===== config.mk =====
export PLATFORM = asap7
export DESIGN_NAME = rw_write_engine
export DESIGN_NICKNAME = d
export VERILOG_FILES = /design/src/rtl/rw_write_engine.sv
export SDC_FILE = /design/constraint.sdc
export NUM_CORES = 1
export LEC_CHECK = 0
export BUFFER_PORTS_ARGS = -buffer_cell BUFx2_ASAP7_75t_R
export CAP_MARGIN = 20
export CORE_AREA = 1 1 31.1 31.3
export CORNER = WC
export CTS_CLUSTER_SIZE = 12
export DETAILED_ROUTE_END_ITERATION = 10
export DIE_AREA = 0 0 32.1 32.3
export GPL_TIMING_DRIVEN = 0
export PLACE_DENSITY_LB_ADDON = 0.2
export SLEW_MARGIN = 25
export SYNTH_ARGS = -nofsm -noshare
export SYNTH_HDL_FRONTEND = slang
export SYNTH_SLANG_ARGS = --single-unit

===== constraint.sdc =====
# times in ps, capacitances in fF
create_clock -name clk -period 660 [get_ports clk]
set_input_delay 33 -clock clk [delete_from_list [all_inputs] [get_ports clk]]
set_output_delay 33 -clock clk [all_outputs]
set_load 2 [all_outputs]

===== src/rtl/rw_write_engine.sv =====
// rw_write_engine: RW write-back stage issuing sized/strobed data-array writes, tracking credits, returning unlocks and finish entries.
// Optional statistics counters are built when RW_WRITE_ENGINE_STATS_EN is defined.

module rw_we_fifo #(
    parameter int WIDTH     = 8,
    parameter int LOG_DEPTH = 1
) (
    input  logic             clk,
    input  logic             rstn,
    input  logic             push,
    input  logic             pop,
    input  logic [WIDTH-1:0] din,
    output logic [WIDTH-1:0] dout,
    output logic             full,
    output logic             empty
);
    localparam int DEPTH = 1 << LOG_DEPTH;

    logic [WIDTH-1:0]     mem [DEPTH];
    logic [LOG_DEPTH-1:0] wr_ptr;
    logic [LOG_DEPTH-1:0] rd_ptr;
    logic [LOG_DEPTH:0]   count;
    logic                 do_push;
    logic                 do_pop;

    assign full    = (count == (LOG_DEPTH+1)'(DEPTH));
    assign empty   = (count == '0);
    assign do_pop  = pop & ~empty;
    assign do_push = push & (~full | do_pop);
    assign dout    = mem[rd_ptr];

    always_ff @(posedge clk or negedge rstn) begin
        if (!rstn) begin
            wr_ptr <= '0;
            rd_ptr <= '0;
            count  <= '0;
        end else begin
            if (do_push) wr_ptr <= wr_ptr + 1'b1;
            if (do_pop)  rd_ptr <= rd_ptr + 1'b1;
            case ({do_push, do_pop})
                2'b10:   count <= count + 1'b1;
                2'b01:   count <= count - 1'b1;
                default: count <= count;
            endcase
        end
    end

    always_ff @(posedge clk) begin
        if (do_push) mem[wr_ptr] <= din;
    end
endmodule

module rw_write_engine #(
    parameter int LOG_RW_WIDTH     = 2,
    parameter int THREAD_W         = 4,
    parameter int SLOT_W           = 6,
    parameter int WFIFO_LOG_DEPTH  = 1,
    parameter int FINISH_LOG_DEPTH = 1,
    parameter int MAX_OUTSTANDING  = 8
) (
    input  logic                         clk,
    input  logic                         rstn,
    input  logic                         in_valid,
    output logic                         in_ready,
    input  logic                         in_is_restore,
    input  logic                         in_wr_en,
    input  logic [31:0]                  in_addr,
    input  logic [2:0]                   in_size,
    input  logic [(8<<LOG_RW_WIDTH)-1:0] in_data,
    input  logic [THREAD_W-1:0]          in_thread,
    input  logic [SLOT_W-1:0]            in_slot,
    output logic                         wvalid,
    input  logic                         wready,
    output logic [31:0]                  waddr,
    output logic [511:0]                 wdata,
    output logic [63:0]                  wstrb,
    output logic [THREAD_W-1:0]          wid,
    input  logic                         bvalid,
    output logic                         bready,
    input  logic [THREAD_W-1:0]          bid,
    output logic                         unlock_valid,
    output logic [THREAD_W-1:0]          unlock_thread,
    output logic                         finish_valid,
    input  logic                         finish_ready,
    output logic [SLOT_W-1:0]            finish_slot,
    output logic                         finish_is_restore,
    output logic [7:0]                   outstanding,
    output logic                         err_misaligned,
    output logic                         err_spurious_b,
    output logic                         err_bad_size
`ifdef RW_WRITE_ENGINE_STATS_EN
    ,
    input  logic [2:0]                   stat_sel,
    output logic [31:0]                  stat_data
`endif
);
    localparam int WF_W = 32 + 512 + 64 + THREAD_W;
    localparam int FF_W = SLOT_W + 1;

    logic                w_task;
    logic                accept;
    logic                push_w;
    logic                imm_req;
    logic                credit_ok;
    logic                b_pop;
    logic                b_live;
    logic                misaligned;
    logic                wf_full, wf_empty;
    logic                ff_full, ff_empty;
    logic                bf_full, bf_empty;
    logic [2:0]          s;
    logic [31:0]         fmt_addr;
    logic [511:0]        fmt_data;
    logic [63:0]         fmt_strb;
    logic [WF_W-1:0]     wf_dout;
    logic [FF_W-1:0]     ff_dout;
    logic [THREAD_W-1:0] bf_dout;

    assign w_task     = in_is_restore | in_wr_en;
    assign credit_ok  = outstanding < 8'(MAX_OUTSTANDING);
    assign in_ready   = rstn & in_valid & ~ff_full & (~w_task | (~wf_full & credit_ok));
    assign accept     = in_ready;
    assign push_w     = accept & w_task;
    assign imm_req    = accept & ~w_task;
    // Immediate unlocks own the unlock port; the B FIFO head waits behind them.
    assign b_pop      = ~imm_req & ~bf_empty;
    assign b_live     = b_pop & (outstanding != 8'd0);
    assign misaligned = |(in_addr & ((32'd1 << in_size) - 32'd1));
    assign bready     = rstn & ~bf_full;

    always_comb begin
        s        = (in_size > 3'(LOG_RW_WIDTH)) ? 3'(LOG_RW_WIDTH) : in_size;
        fmt_addr = in_addr & ~((32'd1 << s) - 32'd1);
        fmt_data = '0;
        fmt_strb = '0;
        for (int i = 0; i < 64; i++) begin
            fmt_data[i*8 +: 8] = 8'(in_data >> (8 * (i & ((1 << s) - 1))));
            fmt_strb[i]        = ((i >> s) == (int'(fmt_addr[5:0]) >> s));
        end
    end

    rw_we_fifo #(.WIDTH(WF_W), .LOG_DEPTH(WFIFO_LOG_DEPTH)) u_wfifo (
        .clk   (clk),
        .rstn  (rstn),
        .push  (push_w),
        .pop   (wready),
        .din   ({fmt_addr, fmt_data, fmt_strb, in_thread}),
        .dout  (wf_dout),
        .full  (wf_full),
        .empty (wf_empty)
    );

    rw_we_fifo #(.WIDTH(FF_W), .LOG_DEPTH(FINISH_LOG_DEPTH)) u_ffifo (
        .clk   (clk),
        .rstn  (rstn),
        .push  (accept),
        .pop   (finish_ready),
        .din   ({in_slot, in_is_restore}),
        .dout  (ff_dout),
        .full  (ff_full),
        .empty (ff_empty)
    );

    rw_we_fifo #(.WIDTH(THREAD_W), .LOG_DEPTH(1)) u_bfifo (
        .clk   (clk),
        .rstn  (rstn),
        .push  (bvalid & bready),
        .pop   (b_pop),
        .din   (bid),
        .dout  (bf_dout),
        .full  (bf_full),
        .empty (bf_empty)
    );

    assign wvalid            = ~wf_empty;
    assign waddr             = wvalid ? wf_dout[WF_W-1 -: 32] : '0;
    assign wdata             = wvalid ? wf_dout[THREAD_W+64 +: 512] : '0;
    assign wstrb             = wvalid ? wf_dout[THREAD_W +: 64] : '0;
    assign wid               = wvalid ? wf_dout[THREAD_W-1:0] : '0;
    assign finish_valid      = ~ff_empty;
    assign finish_slot       = finish_valid ? ff_dout[FF_W-1:1] : '0;
    assign finish_is_restore = finish_valid & ff_dout[0];

    always_ff @(posedge clk or negedge rstn) begin
        if (!rstn) begin
            outstanding    <= '0;
            unlock_valid   <= 1'b0;
            unlock_thread  <= '0;
            err_misaligned <= 1'b0;
            err_spurious_b <= 1'b0;
            err_bad_size   <= 1'b0;
        end else begin
            outstanding   <= outstanding + {7'd0, push_w} - {7'd0, b_live};
            unlock_valid  <= imm_req | b_live;
            unlock_thread <= imm_req ? in_thread : (b_live ? bf_dout : '0);
            if (accept && misaligned)                      err_misaligned <= 1'b1;
            if (accept && (in_size > 3'(LOG_RW_WIDTH)))    err_bad_size   <= 1'b1;
            if (b_pop && (outstanding == 8'd0))            err_spurious_b <= 1'b1;
        end
    end

`ifdef RW_WRITE_ENGINE_STATS_EN
    logic [31:0] stat_cnt [6];
    logic [5:0]  stat_inc;

    // Stall causes are exclusive, attributed in finish -> wfifo -> credit order.
    assign stat_inc[0] = accept;
    assign stat_inc[1] = ~in_valid;
    assign stat_inc[2] = in_valid & ~ff_full & w_task & ~wf_full & ~credit_ok;
    assign stat_inc[3] = in_valid & ~ff_full & w_task & wf_full;
    assign stat_inc[4] = in_valid & ff_full;
    assign stat_inc[5] = wvalid & wready;

    always_ff @(posedge clk or negedge rstn) begin
        if (!rstn) begin
            for (int k = 0; k < 6; k++) stat_cnt[k] <= '0;
            stat_data <= '0;
        end else begin
            for (int k = 0; k < 6; k++) begin
                if (stat_inc[k] && (stat_cnt[k] != '1)) stat_cnt[k] <= stat_cnt[k] + 32'd1;
            end
            stat_data <= (stat_sel < 3'd6) ? stat_cnt[stat_sel] : '0;
        end
    end
`endif
endmodule

==> metrics.yaml, run 1 <==
clock_tree:
  numCtsBuffers: 30
  cts_tree: "done"
  clk_pin_slew_ps: 20
  htreeDepth: 1
  clock_latency_ps: 145
  cts.sink_count: 314
  ctsLongestPathBuffers: 3
  clock-root-buffer: "BUFx8"
setup_path:
  ff2ff_path_depth: 11
  worst_ep_arrival_time_ps: 603
  crit_path_start_kind: "flop"
  critPathCaptureType: "primary output"
  critPathKind: "reg2out"
  cp.required_ps: 627
  crit_path_max_fanout: 16
route:
  drt-pass1-iter-count: 4
  via_count: 23300
  via_per_inst: 6.28
  drcViolationCount: 0
  drt-m2-wl_um: 3560
  wl_m3_um: 4270
  wl_um: 9180
  wl_m4_um: 909
  drtAntennaViolNets: 0
  drt_iter0_drc: 298
  wire_per_inst_um: 2.48
placed_design:
  dp_hpwl_um: 6950
  dp_cells: 3406
  place_congestion: 0.578
  port_buffers: 726
logic_synthesis:
  synth.largest_area_cell: "DFFHQNx1"
  netlist_area_um2: 269
  yosys-top-cells-area: "DFFHQNx1 (31%), BUFx2 (19%), OA21x2 (10%), NAND2x1 (9.5%), AO21x1 (6.6%)"
  synth-seq-cells: 314
  synth_top_cell_area_share_pct: 31.0
  synthCells: 2375
  yosys_warnings: 1
  ys_types: 38
  synth_area_per_cell_um2: 0.113
  yosysSeqAreaShare_pct: 34.9
global_routing:
  grt_max_degree: 29
  first_global_vias: 20200
  grt_usage_pct: 10.1
  grt_remaining_overflow: 0
  grt_pass1_wl_um: 12800
sta:
  slew_viol_final: 0
  max_freq_ghz: 1.57
  rsz0062_at_grt: "true"
  fin_crit_sh_pct: 96.4
  whs_ps: 5.26
  clock_skew_ps: 16.1
  worst_pin_slew_ps: 200
  setup_viol: 0
  slew_headroom_pct: 37.5
  hold_violations: 0
  min_period_ps: 636
flow_run:
  cap_violations: 0
layout:
  fin_cells: 3707
  nets: 3512
  drive_gt1_share_pct: 67.3
  multi_input_area_um2: 110
  antenna_cells: 0
  final_common_cell: "BUFx2"
  fillerInstances: 4843
  syn2layout_area_growth_pct: 34.2
  mostFrequentLayoutCells: "BUFx2 (1694), NAND2x1 (291), DFFHQNx1 (286)"
  seqCellArea_um2: 94.0
floorplanning:
  start_util_pct: 29.9
  io_pins: 728
  die_height_um: 32.3
  die_x_um: 32.1
  core-area_um2: 900
  row_count: 111
  die-area_um2: 1040
pwr:
  p_leak_nw: 5350
  power.density_nw_per_um2: 8340
  ir_worst_vdd_v: 0.00243
hold_path:
  hold_class: "in2reg"
  hold_depth: 5
run_status:
  status: "complete, no violations"
[area by class of cell]
| type | count | area share [%] |
|---|---|---|
| plain buffers | 756 | 15.9 |
| clock buffers | 38 | 2.77 |
| clock inverters | 1 | 0.0968 |
| inverters | 173 | 2.11 |
| multi-input cells | 1126 | 30.6 |
| flip-flops and latches | 314 | 26.0 |
| well taps | 278 | 2.24 |
| tie cells | 28 | 0.339 |
| repair buffers | 993 | 20.0 |
[sequential cells by signal (all words and copies together) (netlist names), 2 cells and up]
register       count
u_wfifo.count      2
u_bfifo.count      2
outstanding        8
u_wfifo.mem      264
u_ffifo.mem       14
u_bfifo.mem        8
u_ffifo.count      2
unlock_thread      4
[worst max-delay path, cell delays in order (launching register included)]
cell and delay [ps]:
DFFASRHQNx1 79, BUFx2 35, BUFx2 64, BUFx6f 56, NAND2x1 17, OA211x2 59, BUFx2 59, BUFx2 46
BUFx2 34
[timing repair]
action	4_1_cts	5_1_grt
resized for setup	12	10
setup buffers	2	2
pin swaps	1	1
setup endpoints to repair	549	360
gates cloned	0	0
hold buffers	263	0
hold endpoints to repair	206	0
[final timing paths]
kind                                 from                 to  slack (ps)
max in group asynchronous            rstn     outstanding[2]         596
hold reg to reg            err_spurious_b     err_spurious_b          89
hold / removal                     bid[1]  u_bfifo.mem[1][1]           5
min in group asynchronous            rstn     u_ffifo.rd_ptr           6
setup reg to reg           outstanding[4]     outstanding[6]          28
setup / recovery           u_wfifo.rd_ptr         wdata[362]          24
[synth_stat cells]
cell,n
AND4x1,7
TIEHIx1,1
AND2x4,1
NOR2x1,43
BUFx4f,3
DFFHQNx1,286
INVx1,172
AND3x1,19
BUFx2,713
NAND2x1,292
NAND3x1,1
BUFx6f,14
XNOR2x1,1
AO21x1,202
AND3x4,1
AOI21x1,14
AND2x2,75
BUFx12f,1
AO32x1,7
AO21x2,3
OA211x2,142
NAND2x2,2
AOI211x1,4
XNOR2x2,19
DFFASRHQNx1,28
OA31x2,1
OA21x2,266
NOR2x2,1
BUFx3,30
OR4x1,2
AO22x1,5
FAx1,1
INVx4,1
OAI21x1,4
OR2x2,6
OR3x1,3
XOR2x2,2
AO221x1,2
[metal layers]
layer	global-route usage, %	part of all wire (%)
M6	0	0
M4	3.10	9.9
M7	0	0
M2	23.0	39
M5	2.37	4.7
M3	20.5	47
[power breakdown]
part	leakage, nW	total (mW)	internal (mW)	switching, mW
Sequential	911	0.584	0.548	0.0355
Clock	217	0.423	0.250	0.172
Combinational	4230	2.01	1.04	0.961
Total	5350	3.02	1.84	1.17
[stage by stage]
step / cell area, µm² / power (mW) / setup slack, ps / utilization (%) / TNS [ps]
after detailed placement: 332 / 2.59 / -7.28 / 36.8 / -7.28
after floorplan: 271 / 1.87 / 70.2 / - / 0
final: 361 / 3.02 / 23.7 / 40.2 / 0
after global routing: 361 / 3.14 / -1.82 / 40.2 / -12.0
after global placement: 332 / 2.60 / -5.42 / 36.8 / -5.42
after CTS: 361 / 3.05 / 1.63 / 40.2 / 0
[cell families (layout without fill, tap and decap cells)]
family,after synthesis,count (layout),synth area share (%)
other cells,1,28,0.0162
xor+xnor,22,22,1.32
fa+ha+maj,1,1,0.0758
buf+inv,934,1961,24.1
flops,314,314,34.9
compound gates,650,650,24.7
simple gates,453,453,14.9
No activity file was read; power rests on OpenSTA's default activity.
==> run 2, diff against run 1 <==
--- a/config.mk
+++ b/config.mk
@@ -7,11 +7,11 @@
 export LEC_CHECK = 0
 export BUFFER_PORTS_ARGS = -buffer_cell BUFx2_ASAP7_75t_R
 export CAP_MARGIN = 20
-export CORE_AREA = 1 1 31.1 31.3
+export CORE_AREA = 1 1 24.6 24.8
 export CORNER = WC
 export CTS_CLUSTER_SIZE = 12
 export DETAILED_ROUTE_END_ITERATION = 10
-export DIE_AREA = 0 0 32.1 32.3
+export DIE_AREA = 0 0 25.6 25.8
 export GPL_TIMING_DRIVEN = 0
 export PLACE_DENSITY_LB_ADDON = 0.2
 export SLEW_MARGIN = 25
==> run 2 against run 1 <==
Net effect: utilization is 25 points higher; first-iteration DRC count is 48% higher; hold slack got worse by 3.1 ps; critical endpoint is now wdata[45]; final area decreased by 0.88%; sequential cell count did not move; sequential share of layout area increased by 0.23 points; clock power down 2%; non-clock buffer count is 1 lower; die area is 36% lower.
==> metrics.yaml, run 2 (same netlist as run 1, synthesis figures left out) <==
sta:
  whs_ps: 2.15
  max_freq_ghz: 1.54
  clock_skew_ps: 17.7
  fin_crit_sh_pct: 98.3
  tns_ps: 0
  rsz0062_at_grt: "false"
  slew_viol_final: 0
  worst_pin_slew_ps: 197
  hold_violations: 0
  slew_headroom_pct: 38.5
  setup_viol: 0
  min_period_ps: 649
hold_path:
  hold_class: "in2async"
floorplanning:
  row_count: 87
  start_util_pct: 48.7
  io_pins: 728
  die_height_um: 25.8
  die_x_um: 25.6
  core-area_um2: 553
  die-area_um2: 660
setup_path:
  r2r-end: "outstanding[6]"
  worst_ep_arrival_time_ps: 616
  crit_path_max_fanout: 16
  crit_path_start_kind: "flop"
  crit_top_cell: "BUFx2"
  crit_chain: "NAND2x2 -> BUFx2 -> BUFx2 -> OA211x2 -> BUFx2 -> BUFx2 -> BUFx2"
  cp.required_ps: 627
  critPathCaptureType: "primary output"
  critPathKind: "reg2out"
  crit_slowest_cell: "DFFASRHQNx1"
  slowest_delay_ps: 109
  r2r_slack_ps: 30
  ff2ff_path_depth: 11
  worstReg2RegStart: "u_wfifo.count[0]"
route:
  wl_um: 8620
  wl_m3_um: 4020
  drtAntennaViolNets: 0
  wire_per_inst_um: 2.39
  drt_iter0_drc: 442
  via_count: 24600
  drt-m2-wl_um: 2910
  via_per_inst: 6.83
  highest_layer: "M5"
  drcViolationCount: 0
  drt-pass1-iter-count: 4
  wl_m4_um: 1220
clock_tree:
  clock-root-buffer: "BUFx8"
  ctsLongestPathBuffers: 3
  clock_latency_ps: 144
  clk_pin_slew_ps: 19
  numCtsBuffers: 30
  cts_tree: "done"
  htreeDepth: 1
  cts.sink_count: 314
layout:
  syn2layout_area_growth_pct: 33.0
  top_register: "u_wfifo.mem"
  antenna_cells: 0
  final_common_cell: "BUFx2"
  nets: 3511
  mostFrequentLayoutCells: "BUFx2 (1697), NAND2x1 (291), DFFHQNx1 (286)"
  reg_top3: "u_wfifo.mem x264, u_ffifo.mem x14"
  largest_register_ffs: 264
  drive_gt1_share_pct: 67.3
pwr:
  p_leak_nw: 5350
  p_sw_share_pct: 39.2
  ir_worst_vdd_v: 0.00322
  power.density_nw_per_um2: 8450
  p_int_mw: 1.84
  power_switching_mw: 1.19
  p_clk_share_pct: 13.7
  p_seq_share_pct: 19.3
  combPwrFrac_pct: 67.0
run_status:
  status: "complete, no violations"
flow_run:
  cap_violations: 0
placed_design:
  port_buffers: 726
  place_congestion: 0.608
  dp_hpwl_um: 6500
global_routing:
  grt_remaining_overflow: 0
  grt_max_degree: 29
  grt_pass1_wl_um: 12400
  first_global_vias: 21900
  grt_usage_pct: 14.9
## run 2: layer usage
| metal | vias up | global-route usage [%] |
|---|---|---|
| M2 | 12900 | 33.1 |
| M7 | - | 0 |
| M1 | 9116 | - |
| M6 | 0 | 0 |
| M3 | 2079 | 30.1 |
| M4 | 507 | 5.01 |
| M5 | 0 | 4.33 |
## run 2: cell type report
type | instances | area (µm²)
Inverter | 173 | 7.61
Tie cell | 28 | 1.22
Clock inverter | 2 | 0.700
Buffer | 756 | 57.3
Fill cell | 3002 | 195
Sequential cell | 314 | 94.0
Multi-Input combinational cell | 1126 | 110
Tap cell | 174 | 5.07
Timing Repair Buffer | 992 | 72.3
Clock buffer | 36 | 9.62
## run 2: stage by stage
stage | power [mW] | worst slack (ps) | area [µm²] | instances | utilization, %
2_1_floorplan | 1.87 | 70.2 | 271 | 2402 | -
5_1_grt | 3.12 | 1.54 | 358 | 3601 | 64.8
4_1_cts | 3.02 | -13.4 | 358 | 3601 | 64.7
6_report | 3.03 | 11.0 | 358 | 3601 | 64.8
3_5_place_dp | 2.58 | 9.49 | 329 | 3302 | 59.4
3_3_place_gp | 2.57 | 10.5 | 329 | 3302 | 59.4
## run 2: what timing repair did
item / CTS / global route
hold buffers: 260 / 1
gates cloned: 0 / 0
endpoints found under the hold margin: 205 / 1
pin swaps: 1 / 0
setup buffers: 1 / 4
resized for setup: 3 / 15
endpoints found under the setup margin: 512 / 463
## run 2: how the worst max path moves through the flow
stage | startpoint | to | slack (ps) | cells past startpoint
after floorplan | outstanding[5] | outstanding[6] | 70 | 11
after global placement | rstn | outstanding[6] | 10 | 12
after detailed placement | rstn | outstanding[6] | 9 | 12
after CTS | u_wfifo.rd_ptr | wdata[94] | -13 | 8
after global routing | u_wfifo.count[0] | wdata[89] | 2 | 7
final | u_wfifo.count[0] | wdata[45] | 11 | 7
## run 2: worst max-delay path, delay by kind of cell, from the launching register on
family,cells,cell delay (ps)
buf+inv,5,265
flops,1,109
compound gates,1,53
simple gates,1,36
## run 2: power groups by stage
stage	Sequential, mW	Combinational [mW]	Clock (mW)
after floorplan	0.593	1.27	0
after global placement	0.597	1.98	0
after detailed placement	0.598	1.98	0
after CTS	0.585	2.02	0.415
after global routing	0.587	2.11	0.430
final	0.585	2.03	0.415
==> run 3, diff against run 2 <==
==> constraint.sdc (replaced) <==
# times in ps, capacitances in fF
create_clock -name clk -period 660 [get_ports clk]
set_input_delay 99 -clock clk [delete_from_list [all_inputs] [get_ports clk]]
set_output_delay 99 -clock clk [all_outputs]
set_load 2 [all_outputs]
==> run 3 against run 2 <==
Net effect: the flow now finishes with violations (setup timing); register-to-register slack barely moved; sequential cell count did not move; routed wire length fell by 0.13%.
==> metrics.yaml, run 3 (same netlist as run 1, synthesis figures left out) <==
layout:
  drive_gt1_share_pct: 65.3
  syn2layout_area_growth_pct: 28.7
  top_register: "u_wfifo.mem"
  largest_register_ffs: 264
  utilization_pct: 62.7
  reg_top3: "u_wfifo.mem x264, u_ffifo.mem x14"
  antenna_cells: 0
  nets: 3311
  final_common_cell: "BUFx2"
  fin_cells: 3401
  design_area_um2: 347
  mostFrequentLayoutCells: "BUFx2 (1449), NAND2x1 (291), DFFHQNx1 (286)"
setup_path:
  cp.required_ps: 561
  crit_path_start_kind: "flop"
  worst_ep_arrival_time_ps: 562
  worstReg2RegStart: "u_wfifo.count[0]"
  critPathKind: "reg2out"
  critPathCaptureType: "primary output"
  crit_path_max_fanout: 16
  critPathLaunch: "u_wfifo.count[0]"
placed_design:
  dp_hpwl_um: 6500
  place_area_um2: 329
  port_buffers: 726
  place_congestion: 0.608
  dp_cells: 3302
sta:
  whs_ps: 7.53
  fin_crit_sh_pct: 100
  setup_viol: 7
  rsz0062_at_grt: "true"
  slew_headroom_pct: 36.4
  worst_pin_slew_ps: 203
  hold_violations: 0
  min_period_ps: 661
  timing.final.ws_setup_ps: -1.31
  max_freq_ghz: 1.51
  slew_viol_final: 0
  clock_skew_ps: 18.4
pwr:
  p_total_mw: 3.05
  ir_worst_vdd_v: 0.00314
  power.density_nw_per_um2: 8800
  p_leak_nw: 5210
clock_tree:
  htreeDepth: 1
  numCtsBuffers: 30
  cts.sink_count: 314
  clock_latency_ps: 145
  clk_pin_slew_ps: 19
  clock-root-buffer: "BUFx8"
  ctsLongestPathBuffers: 3
  cts_tree: "done"
route:
  via_per_inst: 7.02
  wl_um: 8610
  drtAntennaViolNets: 0
  drcViolationCount: 0
  drt-pass1-iter-count: 4
  drt_iter0_drc: 481
  via_count: 23900
  wire_per_inst_um: 2.53
floorplanning:
  die-area_um2: 660
  row_count: 87
  start_util_pct: 48.7
  die_height_um: 25.8
  die_x_um: 25.6
  core-area_um2: 553
  io_pins: 728
global_routing:
  grt_usage_pct: 14.8
  grt_pass1_wl_um: 12200
  grt_max_degree: 31
  grt_remaining_overflow: 0
  first_global_vias: 20800
hold_path:
  hold_class: "in2reg"
  hold_start: "in_data[0]"
run_status:
  violations: "setup timing"
  status: "complete, but fails checks"
flow_run:
  cap_violations: 0
-- run 3: cell types whose count changed in the layout (fill, tap and decap cells not counted) --
cell / previous run / this run
BUFx4f: 7 / 6
BUFx3: 33 / 42
BUFx6f: 16 / 45
BUFx2: 1697 / 1449
OA211x2: 142 / 152
BUFx12f: 1 / 2
-- run 3: where the power goes --
group	switching [mW]	total [mW]	leakage, nW	internal (mW)
logic	0.982	2.05	4080	1.06
registers	0.0357	0.584	911	0.548
clock network	0.171	0.414	213	0.244
-- run 3: worst paths after layout --
path | to | slack (ps) | depth (start not counted)
max | wdata[45] | -1 | 7
min in group asynchronous | u_ffifo.count[0] | 15 | 2
max in group asynchronous | u_bfifo.rd_ptr | 591 | 2
min | u_wfifo.mem[1][548] | 8 | 2
max reg2reg | outstanding[6] | 31 | 11
min reg2reg | err_spurious_b | 85 | 1
-- run 3: stage by stage --
step,setup WS [ps],setup TNS [ps]
after detailed placement,-56.5,-110
after floorplan,70.2,0
after global placement,-55.5,-107
final,-1.31,-5.17
after CTS,-6.81,-75.6
after global routing,-10.6,-690
-- run 3: critical path, stage by stage (launching register included) --
cell,delay [ps]
DFFASRHQNx1,108
NAND2x2,38
BUFx3,48
BUFx3,56
OA211x2,50
BUFx6f,35
BUFx2,37
BUFx2,30
-- run 3: cell type report --
cell class	instances	area, µm²
fill	3069	207
multi-input combinational	1136	112
sequential	314	94.0
timing repair buffer	809	60.7
buffer	729	55.9
clock buffer	36	9.62
inverter	173	7.61
tap	174	5.07
tie	28	1.22
clock inverter	2	0.700
-- run 3: metal layers --
| metal | up-vias | share of wire [%] | wire length [µm] | global-route usage [%] |
|---|---|---|---|---|
| M2 | 12600 | 34 | 2900 | 33.1 |
| M3 | 2052 | 46 | 3960 | 29.4 |
| M7 | - | 0 | 0 | 0 |
| M6 | 0 | 0 | 0 | 0 |
| M5 | 0 | 5.8 | 502 | 4.76 |
| M1 | 8746 | - | - | - |
| M4 | 493 | 15 | 1250 | 5.11 |
-- run 3: what timing repair did --
item / in CTS / in global routing
gates resized for setup: 36 / 7
pin swaps: 28 / 7
hold endpoints to repair: 113 / 8
hold buffers: 46 / 4
setup endpoints to repair: 549 / 268
gates cloned: 8 / 2
setup buffers: 28 / 5
